===== src/rtl/bnn_neuron_array.sv =====
`default_nettype none
// ============================================================================
//  Module   : bnn_neuron_array
//  Purpose  : Multi-neuron binary (XNOR-popcount) layer slice. Each accepted
//             input beat is XNORed against a per-neuron, per-beat weight word.
//             The matching bits are popcounted and accumulated over BEATS
//             beats. Each neuron then fires when its count reaches its
//             threshold.
//  Revision : 1.0 - initial release
// ----------------------------------------------------------------------------
//  Ports
//    clk        in   clock, rising edge
//    rst_n      in   asynchronous reset, active high (legacy name)
//    clr        in   synchronous abort of partial inference / pending result
//    in_valid   in   input beat valid
//    in_ready   out  block can accept a beat (state != DONE)
//    in_data    in   [IN_W] binarised activations (1 = +1, 0 = -1)
//    wt         in   [NUM_NEURONS*BEATS*IN_W] weights, neuron n / beat b at
//                    [(n*BEATS+b)*IN_W +: IN_W]
//    thr        in   [NUM_NEURONS*ACC_W] thresholds, neuron n at [n*ACC_W +: ACC_W]
//    out_valid  out  result valid
//    out_ready  in   downstream accepts result
//    out_bits   out  [NUM_NEURONS] bit n = neuron n fired
//    out_pop    out  [NUM_NEURONS*ACC_W] final popcount per neuron
// ============================================================================
module bnn_neuron_array #(
  parameter int IN_W        = 8,
  parameter int NUM_NEURONS = 4,
  parameter int BEATS       = 4
) (
  input  logic                             clk,
  input  logic                             rst_n,
  input  logic                             clr,
  input  logic                             in_valid,
  output logic                             in_ready,
  input  logic [IN_W-1:0]                  in_data,
  input  logic [NUM_NEURONS*BEATS*IN_W-1:0] wt,
  input  logic [NUM_NEURONS*$clog2(IN_W*BEATS+1)-1:0] thr,
  output logic                             out_valid,
  input  logic                             out_ready,
  output logic [NUM_NEURONS-1:0]           out_bits,
  output logic [NUM_NEURONS*$clog2(IN_W*BEATS+1)-1:0] out_pop
);

  // Accumulator width holds the maximum possible count IN_W*BEATS.
  localparam int ACC_W = $clog2(IN_W*BEATS+1);
  // Beat counter width; at least one bit even for BEATS == 1.
  localparam int BW    = (BEATS > 1) ? $clog2(BEATS) : 1;
  localparam logic [BW-1:0] LAST_BEAT = BW'(BEATS-1);

  localparam logic [1:0] S_IDLE  = 2'd0;
  localparam logic [1:0] S_ACCUM = 2'd1;
  localparam logic [1:0] S_DONE  = 2'd2;

  logic [1:0]                     state_q, state_d;
  logic [BW-1:0]                  beat_q, beat_d;
  logic [NUM_NEURONS*ACC_W-1:0]   acc_q, acc_d;
  logic                           out_valid_q, out_valid_d;
  logic [NUM_NEURONS-1:0]         out_bits_q, out_bits_d;
  logic [NUM_NEURONS*ACC_W-1:0]   out_pop_q, out_pop_d;

  // Running count including the beat currently on in_data, and the
  // corresponding fire decision; both are only meaningful on an accept.
  logic [NUM_NEURONS*ACC_W-1:0]   beat_sum;
  logic [NUM_NEURONS-1:0]         beat_fire;
  logic                           accept;

  function automatic logic [ACC_W-1:0] popcnt(input logic [IN_W-1:0] v);
    logic [ACC_W-1:0] cnt;
    cnt = '0;
    for (int i = 0; i < IN_W; i++) begin
      cnt = cnt + ACC_W'(v[i]);
    end
    return cnt;
  endfunction

  generate
    for (genvar n = 0; n < NUM_NEURONS; n++) begin : g_neuron
      logic [IN_W-1:0]  word;
      logic [ACC_W-1:0] match_cnt;
      logic [ACC_W-1:0] sum;

      // Weight word for this neuron at the current beat position.
      assign word      = wt[(n*BEATS + int'(beat_q))*IN_W +: IN_W];
      assign match_cnt = popcnt(~(in_data ^ word));
      // Beat 0 overwrites the accumulator so no clear cycle is needed
      // between inferences.
      assign sum       = (beat_q == '0) ? match_cnt
                                        : acc_q[n*ACC_W +: ACC_W] + match_cnt;

      assign beat_sum[n*ACC_W +: ACC_W] = sum;
      assign beat_fire[n]               = (sum >= thr[n*ACC_W +: ACC_W]);
    end
  endgenerate

  assign in_ready = (state_q != S_DONE);
  assign accept   = in_valid & in_ready;

  always_comb begin
    state_d     = state_q;
    beat_d      = beat_q;
    acc_d       = acc_q;
    out_valid_d = out_valid_q;
    out_bits_d  = out_bits_q;
    out_pop_d   = out_pop_q;

    if (clr) begin
      // Abort wins over any beat or handshake in the same cycle.
      state_d     = S_IDLE;
      beat_d      = '0;
      out_valid_d = 1'b0;
    end else begin
      case (state_q)
        S_IDLE, S_ACCUM: begin
          if (accept) begin
            acc_d = beat_sum;
            if (beat_q == LAST_BEAT) begin
              out_pop_d   = beat_sum;
              out_bits_d  = beat_fire;
              out_valid_d = 1'b1;
              state_d     = S_DONE;
              beat_d      = '0;
            end else begin
              beat_d  = beat_q + BW'(1);
              state_d = S_ACCUM;
            end
          end
        end
        S_DONE: begin
          // Result fields are left intact after the handshake.
          if (out_ready) begin
            out_valid_d = 1'b0;
            state_d     = S_IDLE;
          end
        end
        default: begin
          state_d = S_IDLE;
          beat_d  = '0;
        end
      endcase
    end
  end

  always_ff @(posedge clk or posedge rst_n) begin
    if (rst_n) begin
      state_q     <= S_IDLE;
      beat_q      <= '0;
      acc_q       <= '0;
      out_valid_q <= 1'b0;
      out_bits_q  <= '0;
      out_pop_q   <= '0;
    end else begin
      state_q     <= state_d;
      beat_q      <= beat_d;
      acc_q       <= acc_d;
      out_valid_q <= out_valid_d;
      out_bits_q  <= out_bits_d;
      out_pop_q   <= out_pop_d;
    end
  end

  assign out_valid = out_valid_q;
  assign out_bits  = out_bits_q;
  assign out_pop   = out_pop_q;

endmodule
`default_nettype wire


===== config.mk =====
export PLATFORM = asap7
export DESIGN_NAME = bnn_neuron_array
export DESIGN_NICKNAME = d
export VERILOG_FILES = /design/src/rtl/bnn_neuron_array.sv
export SDC_FILE = /design/constraint.sdc
export NUM_CORES = 1
export LEC_CHECK = 0
export ABC_CLOCK_PERIOD_IN_PS = 1335
export BUFFER_PORTS_ARGS = -buffer_cell BUFx2_ASAP7_75t_R
export CORE_ASPECT_RATIO = 0.6
export CORE_MARGIN = 3
export CORE_UTILIZATION = 40
export CORNER = TC
export CTS_BUF_LIST = BUFx16f_ASAP7_75t_R
export DETAILED_ROUTE_END_ITERATION = 10
export PLACE_DENSITY = 0.73
export SETUP_SLACK_MARGIN = 10.0
export SLEW_MARGIN = 5
export SYNTH_ARGS = -nofsm -noshare
export SYNTH_HDL_FRONTEND = slang
export SYNTH_SLANG_ARGS = --single-unit

===== constraint.sdc =====
# times in ps, capacitances in fF
create_clock -name clk -period 1335 [get_ports clk]
set_input_delay 200.25 -clock clk [delete_from_list [all_inputs] [get_ports clk]]
set_output_delay 200.25 -clock clk [all_outputs]
set_load 2 [all_outputs]

Word level (Yosys, flattened, before mapping)
Index checks and enable logic that the tools add are counted.
{"block": "totals", "reg_bits": 57, "latch_bits": 0, "ram_bits": 0, "rom_bits": 0, "mem_count": 0}
{"block": "classes", "addsub": 36, "mul": 0, "div": 0, "order_cmp": 4, "n_eq_ne": 8, "shifts": 4, "mux": 18, "bitwise_logic": 10, "n_reduce_logical": 9}
{"op": "indexed part select 128 x 9 -> 8 bit", "count": 2}
{"op": "indexed part select 128 x 6 -> 8 bit", "count": 1}
{"op": "indexed part select 128 x 8 -> 8 bit", "count": 1}
{"op": "adder 6 x 1 -> 6 bit", "count": 8}
{"op": "inverter 8 bit", "count": 4}
{"op": "XOR 8 bit", "count": 4}
{"op": "adder 5 x 1 -> 6 bit", "count": 4}
{"op": "adder 6 bit", "count": 4}
{"op": "greater-or-equal comparator 6 bit", "count": 4}
{"op": "two-way mux 6 bit", "count": 4}
{"op": "adder 4 x 1 -> 5 bit", "count": 4}
{"op": "adder 3 x 1 -> 4 bit", "count": 4}
{"op": "two-way mux 2 bit", "count": 7}
{"op": "adder 2 x 1 -> 3 bit", "count": 4}
{"op": "adder 4 x 2 -> 5 bit, first input constant", "count": 2}
{"op": "inequality test 3 bit, second input constant", "count": 3}
{"op": "adder 1 x 1 -> 2 bit", "count": 4}
{"op": "one-hot mux 2 bit (2 select lines)", "count": 2}
{"op": "AND reduction 4 bit", "count": 2}
{"op": "adder 3 x 2 -> 4 bit, first input constant", "count": 1}
{"op": "== test 2 bit, second input constant", "count": 2}
{"op": "zero test 2 bit", "count": 2}
{"op": "two-way mux 1 bit", "count": 4}
{"op": "inequality test 2 bit, second input constant", "count": 2}
{"op": "other kinds (9)", "count": 10}

Longest topological paths before layout
Gate-level depths: netlist of the first run.
{"block": "depth", "depth_word": 14, "mapped_depth": 30, "depth_no_buf": 23}

Worst setup path after synthesis of the first run
No wires, ideal clock.
{"block": "synth_timing", "path_kind": "reg-to-reg", "startpoint": "reg beat_q[1]", "endpoint": "reg out_bits_q[0], in the netlist out_bits[0]", "setup_time_ps": 19.0, "arrival_time_ps": 1011.2, "required_ps": 1316.0, "slack_ps": 304.8, "path_stages_with_launch": 26, "n_path_buf": 5, "period_less_slack_ps": 1030.2, "cell_sequence": "DFFASRHQNx1 BUFx12f BUFx3 BUFx2 BUFx2 BUFx2 OR2x2 OAI21x1 AO21x1 XOR2x2 FAx1 FAx1 INVx1 FAx1 AND3x1 INVx1 FAx1 FAx1 XOR2x2 AND2x2 XNOR2x2 AOI22x1 OA21x2 OR5x1 AND4x1 OA31x2"}
{"block": "synth_via", "elab_chain_cells": 13, "word_cells_on_any_way": 16, "cone_classes": "add/sub: 8; order compare: 1; eq/ne: 1; shift: 1; mux: 1; bitwise: 2; reduce/logical: 2"}
{"element": "start: declaration", "line_no": "56", "source": "logic [BW-1:0] beat_q, beat_d;"}
{"element": "start signal: assignment", "line_no": "154", "source": "beat_q <= beat_d;"}
{"element": "indexed part select 128 x 6 -> 8 bit", "line_no": "84", "source": "assign word = wt[(n*BEATS + int'(beat_q))*IN_W +: IN_W];"}
{"element": "XOR 8 bit", "line_no": "85", "source": "assign match_cnt = popcnt(~(in_data ^ word));"}
{"element": "inverter 8 bit", "line_no": "85"}
{"element": "adder 1 x 1 -> 2 bit", "line_no": "72", "source": "cnt = cnt + ACC_W'(v[i]);"}
{"element": "adder 2 x 1 -> 3 bit", "line_no": "72"}
{"element": "adder 3 x 1 -> 4 bit", "line_no": "72"}
{"element": "adder 4 x 1 -> 5 bit", "line_no": "72"}
{"element": "adder 5 x 1 -> 6 bit", "line_no": "72"}
{"element": "adder 6 x 1 -> 6 bit (2 in a row)", "line_no": "72"}
{"element": "adder 6 bit", "line_no": "89", "source": ": acc_q[n*ACC_W +: ACC_W] + match_cnt;"}
{"element": "two-way mux 6 bit", "line_no": "88", "source": "assign sum = (beat_q == '0) ? match_cnt"}
{"element": "greater-or-equal comparator 6 bit", "line_no": "92", "source": "assign beat_fire[n] = (sum >= thr[n*ACC_W +: ACC_W]);"}
{"element": "end signal: assignment", "line_no": "157", "source": "out_bits_q <= out_bits_d;"}
{"element": "end: declaration", "line_no": "59", "source": "logic [NUM_NEURONS-1:0] out_bits_q, out_bits_d;"}
Parallel ways exist; a longest one is shown, timed or not.
A chain may end at the register's enable or synchronous reset.

Worst setup path in the final report of the first run
{"block": "layout_timing", "startpoint": "reg beat_q[1]", "endpoint": "reg out_bits_q[1], in the netlist out_bits[1]"}
{"block": "layout_via", "elab_chain_cells": 14, "word_cells_on_any_way": 17, "cone_classes": "add/sub: 9; order compare: 1; eq/ne: 1; shift: 1; mux: 1; bitwise: 2; reduce/logical: 2"}
{"element": "adder 3 x 2 -> 4 bit", "line_no": "84"}
{"element": "indexed part select 128 x 8 -> 8 bit", "line_no": "84"}
{"element": "XOR 8 bit", "line_no": "85"}
{"element": "inverter 8 bit", "line_no": "85"}
{"element": "adder 1 x 1 -> 2 bit", "line_no": "72"}
{"element": "adder 2 x 1 -> 3 bit", "line_no": "72"}
{"element": "adder 3 x 1 -> 4 bit", "line_no": "72"}
{"element": "adder 4 x 1 -> 5 bit", "line_no": "72"}
{"element": "adder 5 x 1 -> 6 bit", "line_no": "72"}
{"element": "adder 6 x 1 -> 6 bit (2 in a row)", "line_no": "72"}
{"element": "adder 6 bit", "line_no": "89"}
{"element": "two-way mux 6 bit", "line_no": "88"}
{"element": "greater-or-equal comparator 6 bit", "line_no": "92"}
Parallel ways exist; a longest one is shown, timed or not.

==> results by group, run 1 <==
Place
  – Dpl hpwl: 2330 um
  – Port bufs: ~190
  – Cell Area, Placed: approximately 120 um2
  – GPL Wtd Cong: 0.562

Global route
  – Congestion Overflow GR: 0
  – Vias in the first global route: 7805
  – Total track usage: 6.87%
  – Largest net degree at the start of global routing: between 100 and 150
  – First-pass GRT wire length: 4150 um

Floorplan
  – Die span in x: around 26 um
  – IO Pins: 195
  – Die height: 18.2 um
  – Core Rows: 44
  – Initial Util: 41.3%
  – Die Area: around 480 um2
  – Core area: 242 um2

Pwr
  – Max IR drop VDD: 1.62 mV
  – Internal: between 0.3 and 0.4 mW
  – Comb power frac: 75.1%
  – Clock power share: between 10% and 20%
  – P_leak: 91.0 nW
  – Switching share of power: between 40% and 50%
  – Net Sw Power: slightly below 0.3 mW
  – Cell Pwr Density: 5360 nW/um2
  – Sequential Power Share: 13.6%

Critical path
  – R2R cell count: 22
  – Crit path arrival time: 1127 ps
  – Worst-path maximum fanout: 116
  – Crit Path Class: flip-flop to flip-flop
  – CP Data Required Time: 1364 ps
  – Nature of the critical path endpoint: flip-flop
  – CP startpoint kind: flip-flop

STA
  – RSZ-0062 raised after global routing: no
  – Slew HR: 32.7%
  – Slew @ Worst Pin: 215 ps
  – Max-slew violation count: 0
  – Clock Skew: 4.55 ps
  – Tmin final: 1098 ps
  – Final hold violations: 0
  – Setup Viol. Count Final: 0
  – Setup TNS: 0 ps
  – Peak Freq: 911 MHz
  – Share of the clock period used by the worst path: 82.2%

Synthesis
  – Syn Area/Cell: 0.118 um2
  – Gate Count Post-Synth: 848
  – Area of the mapped netlist: about 100 um2
  – Synth top area cells: DFFASRHQNx1 22%, AO21x1 7.4%, NAND2x1 6.0%
  – Seq/Total Area, Yosys: 21.7%
  – Async SR Flop Fraction: 100%
  – Top_reg_cell synth: DFFASRHQNx1
  – Cell accounting for the most synthesized area: DFFASRHQNx1
  – YS warnings: 1
  – Post-synth cell types: 43
  – Synth Register Bits: 57
  – Synth top area share: 21.7%

Clock network
  – Setup Fix Bufs, Post-CTS: 0
  – Clk sink count: 57
  – Root buffer cell: BUFx16f
  – TritonCTS clock tree: done
  – Clk Latency, worst-skew pair: 49 ps
  – Cts hold-fix bufs: 0
  – Clock-pin slew on the worst setup and hold paths: 10 ps
  – Cts repair resizes: 0
  – CTS max path bufs: 2
  – Total CTS buffers: 9
  – Max H-tree Level: 3

Route
  – Routed len/inst: 2.42 um
  – DRT Pass-1 Iters: 4
  – Via count: 8362
  – DRT iter0 DRCs: roughly 200
  – Via density: 7.21
  – # DRC: 0
  – Post-Route WL: about 2800 um
  – Antenna Nets Post-Route: 0

Finish
  – Share of layout cells above drive strength 1: 44.2%
  – # diodes: 0
  – FF/Latch Area: between 20 and 25 um2
  – Final core occ: 49.1%
  – Multi-input logic area: roughly 68 um2
  – Layout Area Growth over Synthesis: 19.1%
  – Finished layout cell area: 119 um2
  – Number of fill cells in the layout: 1321
  – # nets final: 1252

Run
  – # Max-Cap Violations: 0

Worst hold path
  – Hold Crit Class: flip-flop to flip-flop
  – Hold Path Stages: 1

Outcome
  – Status: complete, no violations
[metrics by stage]
stage / setup slack (ps) / power, mW / hold slack, ps / std cells
2_1_floorplan: 305 / 0.510 / 56.0 / 904
3_3_place_gp: 210 / 0.562 / 58.0 / 1144
3_5_place_dp: 204 / 0.566 / 61.0 / 1144
4_1_cts: 246 / 0.639 / 60.9 / 1159
5_1_grt: 200 / 0.665 / 63.0 / 1159
6_report: 237 / 0.637 / 60.1 / 1159
[worst max-delay path, cell delays in order, from the launching register on]
cell	delay [ps]
DFFASRHQNx1	64
BUFx6f	70
OR2x2	50
OAI21x1	12
AO21x1	28
XOR2x2	37
FAx1	51
INVx1	19
FAx1	60
INVx1	19
FAx1	137
OR3x1	63
FAx1	112
FAx1	75
XOR2x2	38
NAND2x1	16
XNOR2x2	42
OA211x2	33
AO31x2	25
OR5x1	50
NAND2x1	12
OR5x1	21
AO21x2	19
[cells in the mapped netlist (5+ instances only)]
cell type / instances
MAJx2: 16
FAx1: 20
AO221x1: 6
OA21x2: 36
AOI21x1: 12
DFFASRHQNx1: 57
AOI211x1: 5
AO31x2: 7
OR3x1: 37
AND3x1: 16
NOR2x1: 19
AO21x1: 84
AND4x1: 7
OAI21x1: 43
BUFx2: 41
INVx1: 130
OR2x2: 37
AND2x2: 46
OR5x1: 6
OA211x2: 47
NAND2x1: 69
XNOR2x2: 24
NOR3x1: 5
OR4x1: 15
XOR2x2: 32
BUFx3: 5
[power groups by stage]
stage                     logic (mW)  registers [mW]  clock network (mW)
after global routing           0.502          0.0880              0.0747
final                          0.479          0.0865              0.0718
after detailed placement       0.479          0.0870                   0
after floorplan                0.429          0.0818                   0
after CTS                      0.480          0.0865              0.0726
after global placement         0.475          0.0869                   0
[cell usage in the layout (no fill, tap or decap), drive strengths merged, types with 6 or more instances in the layout]
master and instances:
OA211 47, FA 20, AND4 8, AND2 46, AO221 6, AOI21 12
OR5 6, OR3 37, XNOR2 24, TIEHI 57, OA21 36, OAI21 43
AO31 7, AND3 16, BUF 209, MAJ 16, XOR2 32, DFFASRHQN 57
NOR2 19, AO21 85, OR2 37, NAND2 71, OR4 16, INV 136
[worst paths after layout]
| kind | from | end | slack, ps |
|---|---|---|---|
| max reg2reg | beat_q[1]$_DFFE_PP0P_ | out_bits[1]$_DFFE_PP0P_ | 237 |
| min reg2reg | out_pop[13]$_DFFE_PP0P_ | out_pop[13]$_DFFE_PP0P_ | 60 |
| min in group asynchronous | rst_n | out_pop[13]$_DFFE_PP0P_ | 192 |
| max | beat_q[1]$_DFFE_PP0P_ | out_bits[1]$_DFFE_PP0P_ | 237 |
| min | out_pop[13]$_DFFE_PP0P_ | out_pop[13]$_DFFE_PP0P_ | 60 |
| max in group asynchronous | rst_n | state_q[0]$_DFFE_PP0P_ | 1075 |
[cell type report]
type	instances	area share, %
clock inverter	6	0.294
tie	57	2.10
clock buffer	9	2.43
tap	88	2.16
timing repair buffer	200	12.4
multi-input combinational	612	57.6
inverter	130	4.81
sequential	57	18.2
[logic make-up (layout without fill, tap and decap cells)]
kind of cell	Yosys count	count (layout)	synth area share, %
and+or+nand+nor	265	265	24.5
buffers and inverters	178	345	9.66
xor gates and xnor gates	56	56	9.00
adders and majority gates	36	36	6.20
other	1	57	0.0438
DFF	57	57	21.7
AOI/OAI and AO/OA	255	255	29.0
[sequential cells by signal, summed over array words and instances (netlist names)]
| register | count |
|---|---|
| acc_q | 24 |
| out_pop | 24 |
| out_bits | 4 |
| beat_q | 2 |
| state_q | 2 |
| out_valid | 1 |
[routing by layer]
layer | vias to the layer above | routed length [um] | global-route usage (%)
M5 | 0 | 382 | 5.52
M6 | 0 | 0 | 0
M4 | 171 | 295 | 3.26
M2 | 4505 | 945 | 13.1
M3 | 484 | 1180 | 12.2
M1 | 3202 | - | -
M7 | - | 0 | 0
(Power assumes the default switching activity.)
==> run 2, diff against run 1 <==
- ABC_CLOCK_PERIOD_IN_PS: 1335 -> 928
- PLACE_DENSITY: 0.73 -> 0.75
- clock period: 1335 -> 928 ps (I/O delays scaled with it)
==> run 2 against run 1 <==
Net effect: global-route usage down 0.065 points; routed wire length is 0.89% lower; critical path depth increased by 3; critical path type unchanged; final cell count rose by 2.2%; sequential power up 43%; clock skew hardly changed; sequential share of layout area shrank 0.40 points; highest routed layer unchanged; largest cell class unchanged; register-to-register slack got worse by 190 ps; worst hold slack better by 0.21 ps.
==> results by group, run 2 (synthesized netlist as in run 1, its figures left out) <==
Critical path
  – Nature of the critical path endpoint: flip-flop
  – Crit path arrival time: 909 ps
  – Reg2reg start: beat_q[1]$_DFFE_PP0P_
  – Cell family with most CP delay: adder cells
  – Most frequent CP cell: FAx1
  – Slowest Stage Delay on Critical Path: 64 ps
  – CP startpoint kind: flip-flop
  – Crit. Startpoint: beat_q[1]$_DFFE_PP0P_
  – Slowest cell on crit path: DFFASRHQNx1
  – Crit Path Class: flip-flop to flip-flop
  – Worst path buffer plus inverter count: 6
  – Worst-path maximum fanout: 36
  – CP Data Required Time: ~960 ps

Place
  – Worst slack at placement: -54.0 ps
  – Port bufs: 194
  – GPL Wtd Cong: 0.572
  – Dpl hpwl: 2340 um
  – Cell Area, Placed: 117 um2

Floorplan
  – Initial Util: 41.3%
  – IO Pins: 195
  – Die Area: 481 um2
  – Die span in x: 26.4 um
  – Core Rows: 44
  – Core area: 242 um2
  – Die height: between 15 and 20 um

Pwr
  – Total Power: 0.984 mW
  – Max IR drop VDD: 2.19 mV
  – Cell Pwr Density: 8100 nW/um2
  – P_leak: 94.5 nW

Finish
  – Finished layout cell area: 121 um2
  – # diodes: 0
  – Commonest non-fill, non-tap cells in the layout: 194 x BUFx2, 128 x INVx1, 84 x AO21x1
  – # nets final: 1277
  – Number of fill cells in the layout: 1297
  – Share of layout cells above drive strength 1: 45.7%
  – Layout Area Growth over Synthesis: 21.7%
  – Commonest non-fill, non-tap cell in the layout: BUFx2

STA
  – Tmin final: 880 ps
  – Final setup margin: between 40 and 50 ps
  – Clock Skew: 4.52 ps
  – Slew HR: 32.6%
  – Max-slew violation count: 0
  – Setup Viol. Count Final: 0
  – Final hold violations: 0
  – Share of the clock period used by the worst path: a little over nine tenths
  – Peak Freq: between 1000 and 1500 MHz
  – Slew @ Worst Pin: 216 ps
  – RSZ-0062 raised after global routing: no

Global route
  – Congestion Overflow GR: 0
  – Largest net degree at the start of global routing: 58
  – Total track usage: 6.81%
  – First-pass GRT wire length: 4150 um
  – Vias in the first global route: around 8000

Route
  – Via count: 8496
  – Post-Route WL: roughly 2800 um
  – # DRC: 0
  – Antenna Nets Post-Route: 0
  – WL M2: 901 um
  – DRT Pass-1 Iters: 4
  – Via density: 7.17
  – Routed len/inst: 2.34 um
  – M4 wire len: 331 um
  – M3 WL: about 1200 um
  – DRT iter0 DRCs: 190

Clock network
  – CTS max path bufs: 2
  – Cts hold-fix bufs: 0
  – Max H-tree Level: 3
  – Clock-pin slew on the worst setup and hold paths: 10 ps
  – Total CTS buffers: 9
  – Clk sink count: 57
  – Clk Latency, worst-skew pair: 48 ps
  – TritonCTS clock tree: done
  – Root buffer cell: BUFx16f

Worst hold path
  – Hold_sp: out_pop[13]$_DFFE_PP0P_
  – Hold Crit Class: flip-flop to flip-flop

Run
  – # Max-Cap Violations: 0

Outcome
  – Status: complete, no violations
run 2: what timing repair did:
item / in CTS / in global routing
resized for setup: 3 / 4
cloned: 0 / 0
setup endpoints to repair: 4 / 2
setup buffers: 6 / 6
endpoints found under the hold margin: 0 / 0
pin swaps: 4 / 5
run 2: layout make-up:
type | instances | area (um2) | share of cell area (%)
Sequential cell | 57 | 21.6 | 17.8
Tap cell | 88 | 2.57 | 2.11
Timing Repair Buffer | 225 | 17.0 | 14.0
Inverter | 130 | 5.99 | 4.93
Clock inverter | 7 | 0.452 | 0.372
Tie cell | 57 | 2.49 | 2.05
Multi-Input combinational cell | 612 | 68.5 | 56.4
Clock buffer | 9 | 2.89 | 2.38
run 2: report_power, final:
group,switching (mW),internal (mW)
logic,0.372,0.382
clock network,0.0362,0.0685
registers,0.0238,0.101
run 2: worst paths after layout:
check	end	slack, ps	depth (start not counted)
min	out_pop[13]$_DFFE_PP0P_	60	1
min in group asynchronous	out_pop[17]$_DFFE_PP0P_	135	3
min reg2reg	out_pop[13]$_DFFE_PP0P_	60	1
max reg2reg	out_bits[1]$_DFFE_PP0P_	48	25
max in group asynchronous	beat_q[0]$_DFFE_PP0P_	728	3
max	out_bits[1]$_DFFE_PP0P_	48	25
run 2: routing by layer:
| layer | vias to the layer above | track usage [%] | part of all wire [%] |
|---|---|---|---|
| M1 | 3253 | - | - |
| M2 | 4509 | 12.8 | 32 |
| M3 | 558 | 12.0 | 42 |
| M4 | 176 | 3.54 | 12 |
| M5 | 0 | 5.55 | 14 |
| M6 | 0 | 0 | 0 |
| M7 | - | 0 | 0 |
run 2: per-stage QoR:
stage	hold WS [ps]	TNS, ps	utilization, %	instances
floorplan	56.0	-57.2	-	904
global placement	59.7	-80.1	48.3	1157
detailed placement	60.8	-137	48.3	1157
CTS	60.6	0	49.9	1179
global route	61.6	0	50.2	1185
finish	60.3	0	50.2	1185
==> run 3, diff against run 2 <==
- ABC_AREA: default -> 1
==> run 3 against run 2 <==
Net effect: first-iteration DRC count is 21% lower; synthesized area decreased by 1.1%; flip-flop and latch count stayed put; final cell count decreased by 1.1%; worst setup slack improved by 5.6 ps; critical endpoint is now out_bits[3]$_DFFE_PP0P_; largest cell class unchanged.
==> results by group, run 3 <==
Global route
  – Vias in the first global route: around 7600
  – Congestion Overflow GR: 0
  – Total track usage: 6.95%
  – First-pass GRT wire length: 4130 um
  – Largest net degree at the start of global routing: 76

Clock network
  – Clock-pin slew on the worst setup and hold paths: 10 ps
  – Total CTS buffers: 9
  – CTS max path bufs: 2
  – Root buffer cell: BUFx16f
  – Clk Latency, worst-skew pair: 48 ps
  – Clk sink count: 57
  – Cts hold-fix bufs: 0
  – TritonCTS clock tree: done
  – Max H-tree Level: 3

Synthesis
  – Gate Count Post-Synth: 846
  – Post-synth top cells: 142 x NAND2x1, 131 x INVx1, 90 x AOI21x1, 86 x NOR2x1
  – Top_reg_cell synth: DFFASRHQNx1
  – Synth top area share: between 20% and 30%
  – Synth Register Bits: 57
  – Top-count cell post-synth: NAND2x1
  – Post-synth cell types: 33
  – Area of the mapped netlist: between 90 and 100 um2
  – Async SR Flop Fraction: 100%
  – YS warnings: 1
  – Cell accounting for the most synthesized area: DFFASRHQNx1
  – Seq/Total Area, Yosys: 21.9%
  – Synth top area cells: DFFASRHQNx1 22%, NAND2x1 13%, AOI21x1 11%
  – Syn Area/Cell: 0.117 um2

Route
  – Via count: 7974
  – DRT iter0 DRCs: approximately 150
  – # DRC: 0
  – Top Metal Used: M5
  – Antenna Nets Post-Route: 0
  – Routed len/inst: between 2 and 2.5 um
  – M3 WL: 1100 um
  – M4 wire len: 288 um
  – Post-Route WL: around 2800 um
  – DRT Pass-1 Iters: 4
  – WL M2: 895 um
  – Via density: 6.80

Finish
  – FF/Latch Area: 21.6 um2
  – Multi-input logic area: roughly 67 um2
  – Commonest non-fill, non-tap cell in the layout: BUFx2
  – # diodes: 0
  – # nets final: around 1300
  – Layout Area Growth over Synthesis: 20.2%
  – Commonest non-fill, non-tap cells in the layout: 194 x BUFx2, 142 x NAND2x1, 131 x INVx1
  – Share of layout cells above drive strength 1: approximately 29%
  – Number of fill cells in the layout: about 1300

Critical path
  – CP Data Required Time: 954 ps
  – Worst path buffer plus inverter count: 5
  – Worst-path maximum fanout: 38
  – Cell family with most CP delay: adder cells
  – Slowest cell on crit path: FAx1
  – CP startpoint kind: flip-flop
  – Slowest Stage Delay on Critical Path: 80 ps
  – Crit Path Class: flip-flop to flip-flop
  – Most frequent CP cell: FAx1
  – Crit path arrival time: 901 ps
  – Cells along the critical path: INVx5 > BUFx4f > NAND2x1 > AO32x1 > XOR2x2 > FAx1 > FAx1 > FAx1 > BUFx3 > INVx1 > OAI21x1 > FAx1 > BUFx3 > FAx1 > NOR2x1 > AO21x1 > AO21x1 > AOI21x1 > OAI21x1 > AOI21x1 > NOR2x1 > OAI21x1 > AOI21x1
  – Nature of the critical path endpoint: flip-flop

Place
  – Port bufs: a little under 200
  – GPL Wtd Cong: approximately 0.58
  – Dpl hpwl: 2370 um

Outcome
  – Status: complete, no violations

STA
  – Slew @ Worst Pin: 261 ps
  – Slew HR: 18.3%
  – Setup TNS: 0 ps
  – Peak Freq: about 1100 MHz
  – Max-slew violation count: 0
  – Setup Viol. Count Final: 0
  – Share of the clock period used by the worst path: between 90% and 100%
  – Tmin final: between 800 and 900 ps
  – Clock Skew: 3.59 ps
  – Final hold violations: 0
  – RSZ-0062 raised after global routing: no

Floorplan
  – IO Pins: ~200
  – Die span in x: 26.3 um
  – Initial Util: 41.0%
  – Core area: roughly 240 um2
  – Die height: 18.2 um
  – Die Area: 477 um2
  – Core Rows: 44

Worst hold path
  – Hold Crit Class: flip-flop to flip-flop

Run
  – # Max-Cap Violations: 0
-- run 3: area by class of cell --
class,instances,share of cell area [%]
clock inverters,7,0.381
tie cells,57,2.10
inverters,134,5.05
multi-input cells,616,56.8
repair buffers,204,12.8
clock buffers,9,2.43
flip-flops and latches,57,18.2
well taps,88,2.16
-- run 3: repair_timing --
item / in CTS / in global routing
setup buffers: 0 / 1
setup endpoints to repair: 0 / 4
resized for setup: 0 / 2
-- run 3: final timing paths --
kind | startpoint | endpoint | slack (ps) | cells past startpoint
worst max-delay path | beat_q[0]$_DFFE_PP0P_ | out_bits[3]$_DFFE_PP0P_ | 53 | 23
worst min-delay path | acc_q[0]$_DFFE_PP0P_ | acc_q[0]$_DFFE_PP0P_ | 64 | 1
worst max register to register | beat_q[0]$_DFFE_PP0P_ | out_bits[3]$_DFFE_PP0P_ | 53 | 23
worst min register to register | acc_q[0]$_DFFE_PP0P_ | acc_q[0]$_DFFE_PP0P_ | 64 | 1
max in group asynchronous | rst_n | acc_q[21]$_DFFE_PP0P_ | 724 | 2
min in group asynchronous | rst_n | out_pop[17]$_DFFE_PP0P_ | 147 | 2
-- run 3: logic make-up after synthesis --
family	after synthesis	share of synthesized area [%]
AND/OR/NAND/NOR	296	28.3
AO/OA/AOI/OAI	249	27.5
buffers and inverters	172	9.77
flip-flops	57	21.9
XOR/XNOR	50	8.17
adder cells (fa/ha/maj)	21	4.27
other	1	0.0443
-- run 3: through the flow --
stage	worst slack, ps	utilization, %	cells	area (um2)	hold slack [ps]
5_1_grt	11.6	49.3	1172	119	66.0
4_1_cts	20.2	49.2	1171	118	64.2
3_5_place_dp	18.6	47.9	1155	115	64.5
3_3_place_gp	35.2	47.9	1155	115	62.9
2_1_floorplan	11.2	-	902	101	60.0
6_report	53.2	49.3	1172	119	64.1
-- run 3: routing by layer --
| layer | vias to the layer above | track usage, % |
|---|---|---|
| M7 | - | 0 |
| M6 | 0 | 0 |
| M5 | 0 | 6.98 |
| M4 | 200 | 2.92 |
| M3 | 450 | 11.5 |
| M2 | 4246 | 13.4 |
| M1 | 3078 | - |
Power of run 3 is left out: the tool's default activity adds up to more than one toggle a clock period on the data nets, which glitch-free logic cannot reach.
